## config.mk

```make
export PLATFORM = asap7
export DESIGN_NAME = dac_serial_gen
export DESIGN_NICKNAME = d
export VERILOG_FILES = /design/src/rtl/dac_pkg.sv /design/src/rtl/dac_code_gen.sv /design/src/rtl/dac_serial_gen.sv
export SDC_FILE = /design/constraint.sdc
export NUM_CORES = 1
export LEC_CHECK = 0
export ABC_AREA = 1
export CAP_MARGIN = 5
export CELL_PAD_IN_SITES_DETAIL_PLACEMENT = 0
export CELL_PAD_IN_SITES_GLOBAL_PLACEMENT = 1
export CORE_MARGIN = 2
export CORE_UTILIZATION = 50
export CORNER = TC
export CTS_CLUSTER_SIZE = 25
export DETAILED_ROUTE_END_ITERATION = 8
export DONT_BUFFER_PORTS = 1
export MAX_ROUTING_LAYER = M5
export PLACE_DENSITY_LB_ADDON = 0.2
export SYNTH_ARGS = -nofsm -noshare
export SYNTH_HDL_FRONTEND = slang
export SYNTH_SLANG_ARGS = --single-unit
```

## constraint.sdc

```tcl
# times in ps, capacitances in fF
create_clock -name dclk -period 760 [get_ports dclk]
set_clock_uncertainty 20 [all_clocks]
set_input_delay 76 -clock dclk [delete_from_list [all_inputs] [get_ports dclk]]
set_output_delay 76 -clock dclk [all_outputs]
set_load 0.5 [all_outputs]
```

## src/rtl/dac_pkg.sv

```systemverilog
// Shared encodings for the serial DAC waveform generator: waveform modes and
// triangle sweep direction.
package dac_pkg;

  typedef enum logic [1:0] {
    HOLD   = 2'd0,
    SAW_UP = 2'd1,
    SAW_DN = 2'd2,
    TRI    = 2'd3
  } mode_e;

  typedef enum logic {
    DIR_UP = 1'b0,
    DIR_DN = 1'b1
  } dir_e;

endpackage

```

## src/rtl/dac_code_gen.sv

```systemverilog
// Next-code computation for one frame: limit clamping, sawtooth wrap, triangle
// turnaround and the triangle direction register.
module dac_code_gen
  import dac_pkg::*;
#(
  parameter int DWIDTH = 12
) (
  input  logic              dclk,
  input  logic              rst,
  input  logic              i_adv,
  input  logic [1:0]        i_mode,
  input  logic [DWIDTH-1:0] i_step,
  input  logic [DWIDTH-1:0] i_lo,
  input  logic [DWIDTH-1:0] i_hi,
  input  logic [DWIDTH-1:0] i_code,
  output logic [DWIDTH-1:0] o_next_code,
  output logic              o_chirp
);

  dir_e              r_dir;
  dir_e              w_dir_nxt;
  mode_e             w_mode;
  logic [DWIDTH:0]   w_sum;
  logic [DWIDTH:0]   w_diff;
  logic              w_sum_over;
  logic              w_diff_under;
  logic [DWIDTH-1:0] w_next;
  logic              w_chirp;

  assign w_mode = mode_e'(i_mode);
  assign w_sum  = {1'b0, i_code} + {1'b0, i_step};
  assign w_diff = {1'b0, i_code} - {1'b0, i_step};

  // The extra top bit of w_diff is the sign of code-step.
  assign w_sum_over   = w_sum > {1'b0, i_hi};
  assign w_diff_under = w_diff[DWIDTH] || (w_diff[DWIDTH-1:0] < i_lo);

  always_comb begin
    w_next    = i_code;
    w_chirp   = 1'b0;
    w_dir_nxt = r_dir;
    if ((i_code < i_lo) || (i_code > i_hi)) begin
      w_next    = i_lo;
      w_dir_nxt = DIR_UP;
    end else if (i_lo >= i_hi) begin
      w_next = i_lo;
    end else if (i_step == '0) begin
      w_next = i_code;
    end else begin
      case (w_mode)
        HOLD: w_next = i_code;
        SAW_UP: begin
          if (w_sum_over) begin
            w_next  = i_lo;
            w_chirp = 1'b1;
          end else begin
            w_next = w_sum[DWIDTH-1:0];
          end
        end
        SAW_DN: begin
          if (w_diff_under) begin
            w_next  = i_hi;
            w_chirp = 1'b1;
          end else begin
            w_next = w_diff[DWIDTH-1:0];
          end
        end
        TRI: begin
          if (r_dir == DIR_UP) begin
            if (w_sum_over) begin
              w_next    = i_hi;
              w_dir_nxt = DIR_DN;
              w_chirp   = 1'b1;
            end else begin
              w_next = w_sum[DWIDTH-1:0];
            end
          end else begin
            if (w_diff_under) begin
              w_next    = i_lo;
              w_dir_nxt = DIR_UP;
              w_chirp   = 1'b1;
            end else begin
              w_next = w_diff[DWIDTH-1:0];
            end
          end
        end
      endcase
    end
  end

  always_ff @(posedge dclk) begin
    if (rst) begin
      r_dir <= DIR_UP;
    end else if (i_adv) begin
      r_dir <= w_dir_nxt;
    end
  end

  assign o_next_code = w_next;
  assign o_chirp     = w_chirp;

endmodule

```

## src/rtl/dac_serial_gen.sv

```systemverilog
// Serial DAC waveform generator: frame counter, code register, serialiser and
// registered latch/chirp strobes around the dac_code_gen next-code logic.
module dac_serial_gen
  import dac_pkg::*;
#(
  parameter int DWIDTH    = 12,
  parameter int FRAME_LEN = 16,
  parameter int LSB_FIRST = 0
) (
  input  logic              dclk,
  input  logic              rst,
  input  logic              en,
  input  logic [1:0]        mode,
  input  logic [DWIDTH-1:0] stepsize,
  input  logic [DWIDTH-1:0] lo_lim,
  input  logic [DWIDTH-1:0] hi_lim,
  output logic              dce_n,
  output logic              dout,
  output logic              chirp_n,
  output logic [DWIDTH-1:0] sample
);

  localparam int FW = (FRAME_LEN > 1) ? $clog2(FRAME_LEN) : 1;
  localparam logic [FW-1:0] FCNT_LAST = FW'(FRAME_LEN - 1);
  localparam logic [FW-1:0] DATA_LAST = FW'(DWIDTH - 1);

  logic [FW-1:0]     r_fcnt;
  logic [DWIDTH-1:0] r_code;
  logic [DWIDTH-1:0] r_shift;
  logic              r_dce_n;
  logic              r_chirp_n;
  logic              r_dout;

  logic              w_boundary;
  logic [DWIDTH-1:0] w_next;
  logic              w_chirp;
  logic [DWIDTH-1:0] w_load;

  // Idle parks the counter on its last value, so enabling makes the very next
  // edge a frame boundary.
  assign w_boundary = (r_fcnt == FCNT_LAST) && en;

  dac_code_gen #(
    .DWIDTH(DWIDTH)
  ) u_code_gen (
    .dclk       (dclk),
    .rst        (rst),
    .i_adv      (w_boundary),
    .i_mode     (mode),
    .i_step     (stepsize),
    .i_lo       (lo_lim),
    .i_hi       (hi_lim),
    .i_code     (r_code),
    .o_next_code(w_next),
    .o_chirp    (w_chirp)
  );

  // Shift register always emits from its MSB; LSB-first order is a bit
  // reversal at load time.
  always_comb begin
    w_load = w_next;
    if (LSB_FIRST != 0) begin
      for (int i = 0; i < DWIDTH; i++) begin
        w_load[i] = w_next[DWIDTH-1-i];
      end
    end
  end

  always_ff @(posedge dclk) begin
    if (rst) begin
      r_fcnt    <= FCNT_LAST;
      r_code    <= '0;
      r_shift   <= '0;
      r_dce_n   <= 1'b1;
      r_chirp_n <= 1'b1;
      r_dout    <= 1'b0;
    end else if (r_fcnt == FCNT_LAST) begin
      if (en) begin
        r_fcnt    <= '0;
        r_code    <= w_next;
        r_shift   <= w_load;
        r_dce_n   <= 1'b0;
        r_chirp_n <= ~w_chirp;
        r_dout    <= w_load[DWIDTH-1];
      end else begin
        r_dce_n   <= 1'b1;
        r_chirp_n <= 1'b1;
        r_dout    <= 1'b0;
      end
    end else begin
      r_fcnt    <= r_fcnt + FW'(1);
      r_dce_n   <= 1'b1;
      r_chirp_n <= 1'b1;
      if (r_fcnt < DATA_LAST) begin
        r_shift <= r_shift << 1;
        r_dout  <= r_shift[DWIDTH-2];
      end else begin
        r_dout <= 1'b0;
      end
    end
  end

  assign dce_n   = r_dce_n;
  assign chirp_n = r_chirp_n;
  assign dout    = r_dout;
  assign sample  = r_code;

endmodule

```

=== Word level (Yosys, flattened, before mapping) ===
Index checks and enable logic that the tools add are counted.

* $add $sub $neg: 3
* Magnitude comparators: 6
* Eq/ne operators: 7
* Multiplexer cells: 31
* Bitwise gates (word level): 3
* Reduce and logical (&&, ||, !) cells: 12

{| class="wikitable"
|+ Operator list
! operator !! count
|-
| $mux W12 || 8
|-
| $pmux W12 S4 || 1
|-
| $mux W11 || 3
|-
| $lt A12 B12 Y1 || 2
|-
| $mux W1 || 16
|-
| $add A12 B12 Y13 || 1
|-
| $gt A13 B12 Y1 || 1
|-
| $sub A12 B12 Y13 || 1
|-
| $ge A12 B12 Y1 || 1
|-
| $gt A12 B12 Y1 || 1
|-
| $logic_not A12 Y1 || 1
|-
| $mux W4 || 2
|-
| $add A4 B1 Y4 const B || 1
|-
| $eq A2 B2 Y1 const B || 2
|-
| $eq A4 B4 Y1 const B || 1
|-
| $lt A4 B4 Y1 const B || 1
|-
| $ne A2 B1 Y1 const B || 2
|-
| $reduce_and A2 Y1 || 2
|-
| $reduce_and A4 Y1 || 1
|-
| $reduce_bool A2 Y1 || 2
|-
| $not A1 Y1 || 3
|-
| $pmux W1 S3 || 1
|-
| $reduce_or A3 Y1 || 1
|-
| $eq A2 B1 Y1 const B || 1
|-
| other kinds (5) || 6
|}

* Flip-flop bits (word level): 31
* Input bits: 41
* Output and inout bits: 15
* Word-level logic and storage cells: 69

=== Depth between registers and ports, before layout ===
Gate-level depths: netlist of run 1.

* Depth after elaboration: 11
* Gate-level depth with buffers: 26
* Gate-level depth less buffers: 25

=== Modules after synthesis ===
A second synthesis of run 1 with hierarchy kept.

* Cell total of the unflattened synthesis: 1013
* Area, all modules: 108.213 µm²

{| class="wikitable"
|+ Modules (own cells, without submodules)
! module !! times used !! cells each !! area each (µm²) !! sequential area each (µm²)
|-
| dac_code_gen || 1 || 834 || 84.477 || 0.292
|-
| dac_serial_gen || 1 || 179 || 23.736 || 8.748
|}

=== Least setup slack after synthesis of run 1 ===
No wires, ideal clock.

* Kind: input -> register
* From: input port stepsize[5]
* To: register r_shift[0]
* Library setup time: 20.8 ps
* Arrival time: 677.1 ps
* Data required time: 719.2 ps
* Setup slack: 42.1 ps
* Cell stages on the path: 25
* Path buffers: 2
* Cells stage by stage: BUFx3 XNOR2x1 NOR2x1 INVx1 NOR2x1 INVx1 NOR2x1 OAI21x1 INVx1 AO21x1 MAJx2 FAx1 XOR2x2 INVx1 AOI21x1 AND2x2 NAND3x1 AOI21x1 BUFx3 NAND2x1 AO21x1 AO21x1 AOI21x1 OAI21x1 AOI21x1

* Cells in the longest elaborated chain, start to end: 11
* Elaborated cells between the ends (all ways): 17
* Classes of those cells: add/sub: 2; order compare: 2; mux: 11; reduce/logical: 2

{| class="wikitable"
|+ Ends and longest elaborated chain
! element !! RTL line !! source
|-
| from (decl) || dac_serial_gen.sv:14 || <nowiki>input logic [DWIDTH-1:0] stepsize,</nowiki>
|-
| $sub A12 B12 Y13 || dac_code_gen.sv:32 || <nowiki>assign w_diff = {1'b0, i_code} - {1'b0, i_step};</nowiki>
|-
| $lt A12 B12 Y1 || dac_code_gen.sv:36 || <nowiki>assign w_diff_under = w_diff[DWIDTH] || (w_diff[DWIDTH-1:0] < i_lo);</nowiki>
|-
| $logic_or A1 B1 Y1 || dac_code_gen.sv:36 ||
|-
| $mux W12 || dac_code_gen.sv:78 || <nowiki>if (w_diff_under) begin</nowiki>
|-
| $mux W12 || dac_code_gen.sv:69 || <nowiki>if (r_dir == DIR_UP) begin</nowiki>
|-
| $pmux W12 S4 || dac_code_gen.sv:50 || <nowiki>case (w_mode)</nowiki>
|-
| $mux W12 * || dac_code_gen.sv:47 || <nowiki>end else if (i_step == '0) begin</nowiki>
|-
| $mux W12 * || dac_code_gen.sv:45 || <nowiki>end else if (i_lo >= i_hi) begin</nowiki>
|-
| $mux W12 * || dac_code_gen.sv:42 || <nowiki>if ((i_code < i_lo) || (i_code > i_hi)) begin</nowiki>
|-
| $mux W11 * || dac_serial_gen.sv:78 || <nowiki>if (en) begin</nowiki>
|-
| $mux W11 * || dac_serial_gen.sv:77 || <nowiki>end else if (r_fcnt == FCNT_LAST) begin</nowiki>
|-
| to (signal assigned) || dac_serial_gen.sv:81 || <nowiki>r_shift <= w_load;</nowiki>
|-
| to (signal assigned) || dac_serial_gen.sv:95 || <nowiki>r_shift <= r_shift << 1;</nowiki>
|-
| to (decl) || dac_serial_gen.sv:29 || <nowiki>logic [DWIDTH-1:0] r_shift;</nowiki>
|}

Mark *: on every way between the ends. The rest lies on a longest branch, timed or not. The select of a mux whose other input is x is not followed.
A chain may end at the register's enable or synchronous reset.

=== Worst setup path after layout of run 1 ===
* From: register r_code[4], in the netlist sample[4]
* To: register r_shift[2]

* Cells in the longest elaborated chain, start to end: 11
* Elaborated cells between the ends (all ways): 19
* Classes of those cells: add/sub: 2; order compare: 4; mux: 11; reduce/logical: 2

{| class="wikitable"
|+ Ends and longest elaborated chain
! element !! RTL line !! source
|-
| from (decl) || dac_serial_gen.sv:28 || <nowiki>logic [DWIDTH-1:0] r_code;</nowiki>
|-
| from (signal assigned) || dac_serial_gen.sv:80 || <nowiki>r_code <= w_next;</nowiki>
|-
| $sub A12 B12 Y13 || dac_code_gen.sv:32 ||
|-
| $lt A12 B12 Y1 || dac_code_gen.sv:36 ||
|-
| $logic_or A1 B1 Y1 || dac_code_gen.sv:36 ||
|-
| $mux W12 || dac_code_gen.sv:78 ||
|-
| $mux W12 || dac_code_gen.sv:69 ||
|-
| $pmux W12 S4 || dac_code_gen.sv:50 ||
|-
| $mux W12 || dac_code_gen.sv:47 ||
|-
| $mux W12 || dac_code_gen.sv:45 ||
|-
| $mux W12 * || dac_code_gen.sv:42 ||
|-
| $mux W11 * || dac_serial_gen.sv:78 ||
|-
| $mux W11 * || dac_serial_gen.sv:77 ||
|}

Marked as above.

==> impl_metrics.py, run 1 <==
metrics = {
    "worst_setup_path": {
        "cp.arrival_ps": 747,
        "cpLargestDelayFamily": "compound AO/OA/AOI/OAI gates",
        "reg2reg_from": "sample[4]",
        "path_common_cell": "AOI21x1",
        "cp-end-kind": "register",
        "timing.rr.end": "r_shift[2]",
        "r2r_slack_ps": 35,
        "critPathLaunchType": "register",
        "worstSetupPathType": "register to register",
        "slowest_stage": "DFFHQNx2",
        "cp_max_fo": 20,
        "max_stage_delay_ps": 80,
        "required_ps": 782,
        "crit_chain": "XNOR2x1 -> NOR2x1 -> AOI21x1 -> NOR2x1 -> OAI21x1 -> INVx1 -> AO21x1 -> MAJx2 -> FAx1 -> XOR2x2 -> INVx1 -> AOI21x1 -> AND2x2 -> NAND3x1 -> AOI21x1 -> BUFx6f -> AND2x2 -> OAI21x1 -> NAND2x1 -> AOI21x1 -> AOI21x1 -> OAI21x1 -> AOI21x1",
        "reg2regPathDepth": 23,
        "critPathBufInv": 3,
    },
    "clocking": {
        "cts_sinks": 31,
        "clk_pin_slew_ps": 23,
        "clock_path_buffers": 2,
        "cts_tree": "done",
        "insertion_delay_ps": 57,
        "numCtsBuffers": 5,
        "htreeDepth": 2,
        "cts_root_buf": "BUFx4",
    },
    "power": {
        "powerDensity_nw_per_um2": 6010,
        "power.static_leakage_uw": 0.08012,
        "peakVddDrop_mv": 1.594,
    },
    "sta": {
        "worst_slew_pin_slew_ps": 179.2,
        "setup_viol": 0,
        "layout_min_cycle_time_ps": 724.6,
        "hold_violations": 0,
        "slew_headroom_pct": 43.99,
        "slew_violations": 0,
        "setup_tns_ps": 0,
        "timing.fmax_mhz": 1380,
        "rsz0062_at_grt": "no",
        "period_share_pct": 95.35,
    },
    "layout": {
        "num_antenna_cells": 0,
        "area_growth_pct": 1.762,
        "final_util_pct": 52.16,
        "fill_cells": 1166,
        "layout_common_cells": "NOR2x1 (142), INVx1 (132), NAND2x1 (120)",
        "nNetsFinal": 1008,
        "layout.cells.non_filler": 1069,
        "final_common_cell": "NOR2x1",
        "drive_gt1_share_pct": 20.10,
    },
    "routing": {
        "route.detailed.drc": 0,
        "drt_iter0_markers": 125,
        "via_per_inst": 7.451,
        "drt_wl_total_um": 2675,
        "wl_per_cell_um": 2.502,
        "first_pass_iters": 4,
        "postRouteAntennaNets": 0,
        "dr_total_vias": 7965,
    },
    "logic_synthesis": {
        "yosys_warnings": 1,
        "syn_avg_cell_area_um2": 0.1046,
        "yosysTopAreaCell": "NOR2x1",
        "synth.area.top_cells": "NOR2x1 (12%), AOI21x1 (12%), OAI21x1 (11%)",
        "ys_seq_area_share_pct": 8.812,
        "synth_top_area_share_pct": 12.11,
        "synth_nets": 1025,
        "synth_seq_cells": 31,
        "syn_inst": 981,
        "synth-main-ff-cell": "DFFHQNx1",
        "synth_cell_types": 40,
        "synthArstFlopShare_pct": 0,
        "synth_area_um2": 102.6,
    },
    "floorplan": {
        "start_util_pct": 51.25,
        "coreArea_um2": 200.2,
        "row_count": 52,
        "dieArea_um2": 335.7,
        "die_w_um": 18.32,
        "io_pins": 56,
        "fp.dieH_um": 18.32,
    },
    "flow_run": {
        "maxCapViolations": 0,
    },
    "min_path": {
        "hold_class": "primary input to register",
        "worstHoldStart": "rst",
        "hold_depth": 2,
        "min_to": "r_shift[0]",
    },
    "grt": {
        "track_usage_pct": 12.17,
        "grt_pass1_wl_um": 3993,
        "grt_max_degree": 21,
        "grt_overflow": 0,
        "grt_pass1_vias": 7020,
    },
    "place": {
        "gp_congestion": 0.6671,
        "portBuffers": 0,
        "place_inst": 1059,
        "hpwl_um": 2268,
    },
    "status": {
        "status": "complete, no violations",
    },
}
==> cell usage after synthesis, types with 2 or more instances <==
cell,number
NOR2x1,142
INVx1,132
NAND2x1,120
AOI21x1,102
OAI21x1,100
OA21x2,45
AND2x2,36
AO21x1,34
DFFHQNx1,31
XOR2x2,30
NOR3x1,26
NAND3x1,25
BUFx2,24
OR3x1,15
AO22x1,11
BUFx3,11
INVx2,11
MAJx2,9
AOI22x1,8
XNOR2x2,8
NAND2x2,7
OA211x2,7
BUFx6f,6
AND3x1,5
INVx3,5
OAI22x1,5
NOR2x2,4
FAx1,3
OR4x1,3
XNOR2x1,3
AND4x1,2
AO221x1,2
BUFx4f,2
==> report_power, final <==
| group | switching [uW] | total, uW | internal, uW | leakage, uW |
|---|---|---|---|---|
| clock | 18.7 | 36.7 | 18.0 | 0.000938 |
| sequential | 12.8 | 85.2 | 72.3 | 0.00696 |
| combinational | 322 | 506 | 183 | 0.0722 |
| total | 354 | 627 | 274 | 0.0801 |
==> what timing repair did <==
action	CTS	global route
endpoints found under the hold margin	12	0
hold buffers	1	0
gates resized for setup	0	1
setup buffers	0	1
setup endpoints to repair	0	9
==> worst register-to-register path, stage delays in order (launching register included) <==
cell	delay, ps
DFFHQNx2	80
XNOR2x1	39
NOR2x1	38
AOI21x1	32
NOR2x1	29
OAI21x1	27
INVx1	19
AO21x1	25
MAJx2	28
FAx1	68
XOR2x2	48
INVx1	9
AOI21x1	16
AND2x2	29
NAND3x1	13
AOI21x1	20
BUFx6f	33
AND2x2	44
OAI21x1	12
NAND2x1	20
AOI21x1	13
AOI21x1	22
OAI21x1	13
AOI21x1	15
==> logic make-up (layout without fill, tap and decap cells) <==
family / count (synthesis) / after routing / synth area share, %
DFF: 31 / 31 / 8.812
buffers and inverters: 193 / 177 / 10.52
AOI/OAI and AO/OA: 316 / 316 / 34.89
and+or+nand+nor: 387 / 387 / 37.41
adders and majority gates: 12 / 12 / 1.748
xor gates and xnor gates: 42 / 42 / 6.623
==> per-layer routing <==
layer	track usage [%]	routed length (um)	share of wire (%)
M5	1.556	63	2.4
M3	18.76	1267	47
M2	21.20	1041	39
M6	-	0	0
M7	-	0	0
M4	3.750	303	11
==> state kept, by name (all words and copies together) (netlist names) <==
name / cells
sample: 12
dce_n: 1
u_code_gen.r_dir: 1
r_fcnt: 4
dout: 1
r_shift: 11
chirp_n: 1
==> stage by stage <==
step	hold WS [ps]	setup WS [ps]	cell area (um^2)	total power, uW
after floorplan	48.33	42.13	102.6	545.6
after global routing	2.873	9.528	104.4	653.3
after global placement	49.07	19.65	103.4	590.1
final	4.970	35.36	104.4	627.4
after CTS	4.076	15.09	104.3	626.5
after detailed placement	49.22	15.77	103.4	590.4
==> area by class of cell <==
cell class	instances	area, um^2	area share, %
Timing Repair Buffer	19	1.764	1.690
Inverter	150	6.969	6.676
Tap cell	104	3.033	2.905
Clock buffer	8	0.8165	0.7821
Sequential cell	31	9.054	8.673
Multi-Input combinational cell	757	82.76	79.27
==> worst max path at each step <==
stage / slack (ps) / depth (start not counted) / from / endpoint
final: 35 / 23 / sample[4] / r_shift[2]
after detailed placement: 16 / 25 / stepsize[6] / r_shift[4]
after global routing: 10 / 25 / sample[2] / r_shift[2]
after CTS: 15 / 23 / sample[4] / r_shift[2]
after global placement: 20 / 25 / stepsize[6] / r_shift[4]
after floorplan: 42 / 25 / stepsize[5] / r_shift[0]
Note: power is estimated with default switching activity, not from simulation.
==> run 2: changes to the inputs <==
clock period = 700 ps   (was 760 ps; I/O delays follow)
==> run 2 against run 1 <==
Against the previous run: critical path depth unchanged; largest cell class unchanged; sequential power increased by 6.3%; final cell count increased by 2.4%.
==> impl_metrics.py, run 2 (synthesis gave the netlist of run 1 again) <==
metrics = {
    "clocking": {
        "clk_pin_slew_ps": 23,
        "cts_sinks": 31,
        "cts_root_buf": "BUFx4",
        "insertion_delay_ps": 58,
        "numCtsBuffers": 5,
        "clock_path_buffers": 2,
        "cts_tree": "done",
        "htreeDepth": 2,
    },
    "floorplan": {
        "row_count": 52,
        "dieArea_um2": 335.7,
        "die_w_um": 18.32,
        "io_pins": 56,
        "start_util_pct": 51.25,
        "fp.dieH_um": 18.32,
        "coreArea_um2": 200.2,
    },
    "routing": {
        "dr_wl_m3_um": 1316,
        "wl_per_cell_um": 2.489,
        "dr_wl_m4_um": 278,
        "first_pass_iters": 3,
        "drt-m2-wl_um": 1059,
        "route.detailed.drc": 0,
        "drt_iter0_markers": 102,
        "drt_wl_total_um": 2725,
        "dr_total_vias": 8101,
        "postRouteAntennaNets": 0,
        "via_per_inst": 7.398,
    },
    "layout": {
        "area_growth_pct": 4.178,
        "nNetsFinal": 1035,
        "drive_gt1_share_pct": 22.30,
        "seqCellArea_um2": 9.040,
        "num_antenna_cells": 0,
        "multi_input_area_um2": 82.81,
        "largest_reg_flops": 12,
        "layout.cells.non_filler": 1095,
        "layout_common_cells": "NOR2x1 (141), INVx1 (131), NAND2x1 (120)",
        "fill_cells": 1261,
        "final_common_cell": "NOR2x1",
    },
    "status": {
        "status": "complete, no violations",
    },
    "worst_setup_path": {
        "required_ps": 724,
        "cp.arrival_ps": 692,
        "cp-end-kind": "register",
        "cp_max_fo": 12,
        "worstSetupPathType": "register to register",
        "critPathLaunchType": "register",
        "r2r_slack_ps": 32,
    },
    "grt": {
        "grt_pass1_wl_um": 4106,
        "track_usage_pct": 12.56,
        "grt_max_degree": 20,
        "grt_pass1_vias": 7197,
        "grt_overflow": 0,
    },
    "place": {
        "place_inst": 1082,
        "gp_congestion": 0.6828,
        "hpwl_um": 2307,
        "portBuffers": 0,
    },
    "sta": {
        "slew_headroom_pct": 43.55,
        "period_share_pct": 95.41,
        "layout_min_cycle_time_ps": 667.9,
        "whs_ps": 3.038,
        "slew_violations": 0,
        "rsz0062_at_grt": "no",
        "setup_viol": 0,
        "timing.fmax_mhz": 1497,
        "hold_violations": 0,
        "worst_slew_pin_slew_ps": 180.6,
    },
    "power": {
        "p_sw_uw": 388.4,
        "peakVddDrop_mv": 1.891,
        "sequentialPowerShare_pct": 12.9,
        "clkPwrFrac_pct": 6.0,
        "power.static_leakage_uw": 0.08415,
        "p_comb_share_pct": 81.1,
        "intPower_uw": 312.9,
        "powerDensity_nw_per_um2": 6562,
        "swShare_pct": 55.38,
    },
    "flow_run": {
        "maxCapViolations": 0,
    },
    "min_path": {
        "hold_class": "primary input to register",
    },
}
-- run 2: stage by stage --
step                worst slack (ps)  area (um^2)  power (uW)  TNS (ps)  util (%)
finish                         32.15        106.9       701.3         0     53.39
floorplan                    -0.3301        102.7       593.4   -0.4442         -
CTS                            3.146        106.5       697.8         0     53.22
global placement               7.502        105.5       655.8         0     52.73
global route                   9.230        106.9       729.3         0     53.39
detailed placement             1.673        105.5       655.9         0     52.73
-- run 2: routing by layer --
layer | up-vias | track usage (%) | share of wire [%]
M1 | 3202 | - | -
M2 | 4453 | 21.56 | 39
M3 | 393 | 19.60 | 48
M4 | 53 | 3.635 | 10
M5 | 0 | 1.898 | 2.6
M6 | 0 | - | 0
M7 | - | - | 0
-- run 2: final timing paths --
path,from,to,cells past startpoint
worst min register to register,r_shift[2],r_shift[2],3
worst max-delay path,sample[2],r_shift[0],23
worst min-delay path,en,sample[11],2
worst max register to register,sample[2],r_shift[0],23
-- run 2: area by class of cell --
type	instances	share of cell area, %
Multi-Input combinational cell	757	77.49
Sequential cell	31	8.458
Inverter	150	6.535
Timing Repair Buffer	46	3.902
Tap cell	104	2.838
Clock buffer	7	0.7776
-- run 2: what timing repair did --
item | CTS | global route
setup buffers | 0 | 4
hold endpoints to repair | 13 | 0
endpoints found under the setup margin | 0 | 22
resized for setup | 0 | 0
hold buffers | 2 | 0
-- run 2: power by group through the flow --
stage               clock network [uW]  registers (uW)  logic, uW
global route                      44.0            91.3        594
floorplan                            0            86.4        507
detailed placement                   0            93.0        563
CTS                               42.3            90.6        565
finish                            42.0            90.6        569
global placement                     0            93.0        563
-- run 2: critical path, cell delays in order, from the launching register on --
cell and delay [ps]:
DFFHQNx1 62, BUFx6f 30, XNOR2x2 33, OAI21x1 13
AOI21x1 26, NOR2x1 22, OAI21x1 19, INVx1 15
AO21x1 24, MAJx2 28, FAx1 63, XOR2x2 44
INVx1 9, AOI21x1 15, AND2x2 27, NAND3x1 12
AOI21x1 30, BUFx3 46, NAND2x1 19, AO21x1 24
AO21x1 24, AOI21x1 13, OAI21x1 15, AOI21x1 15
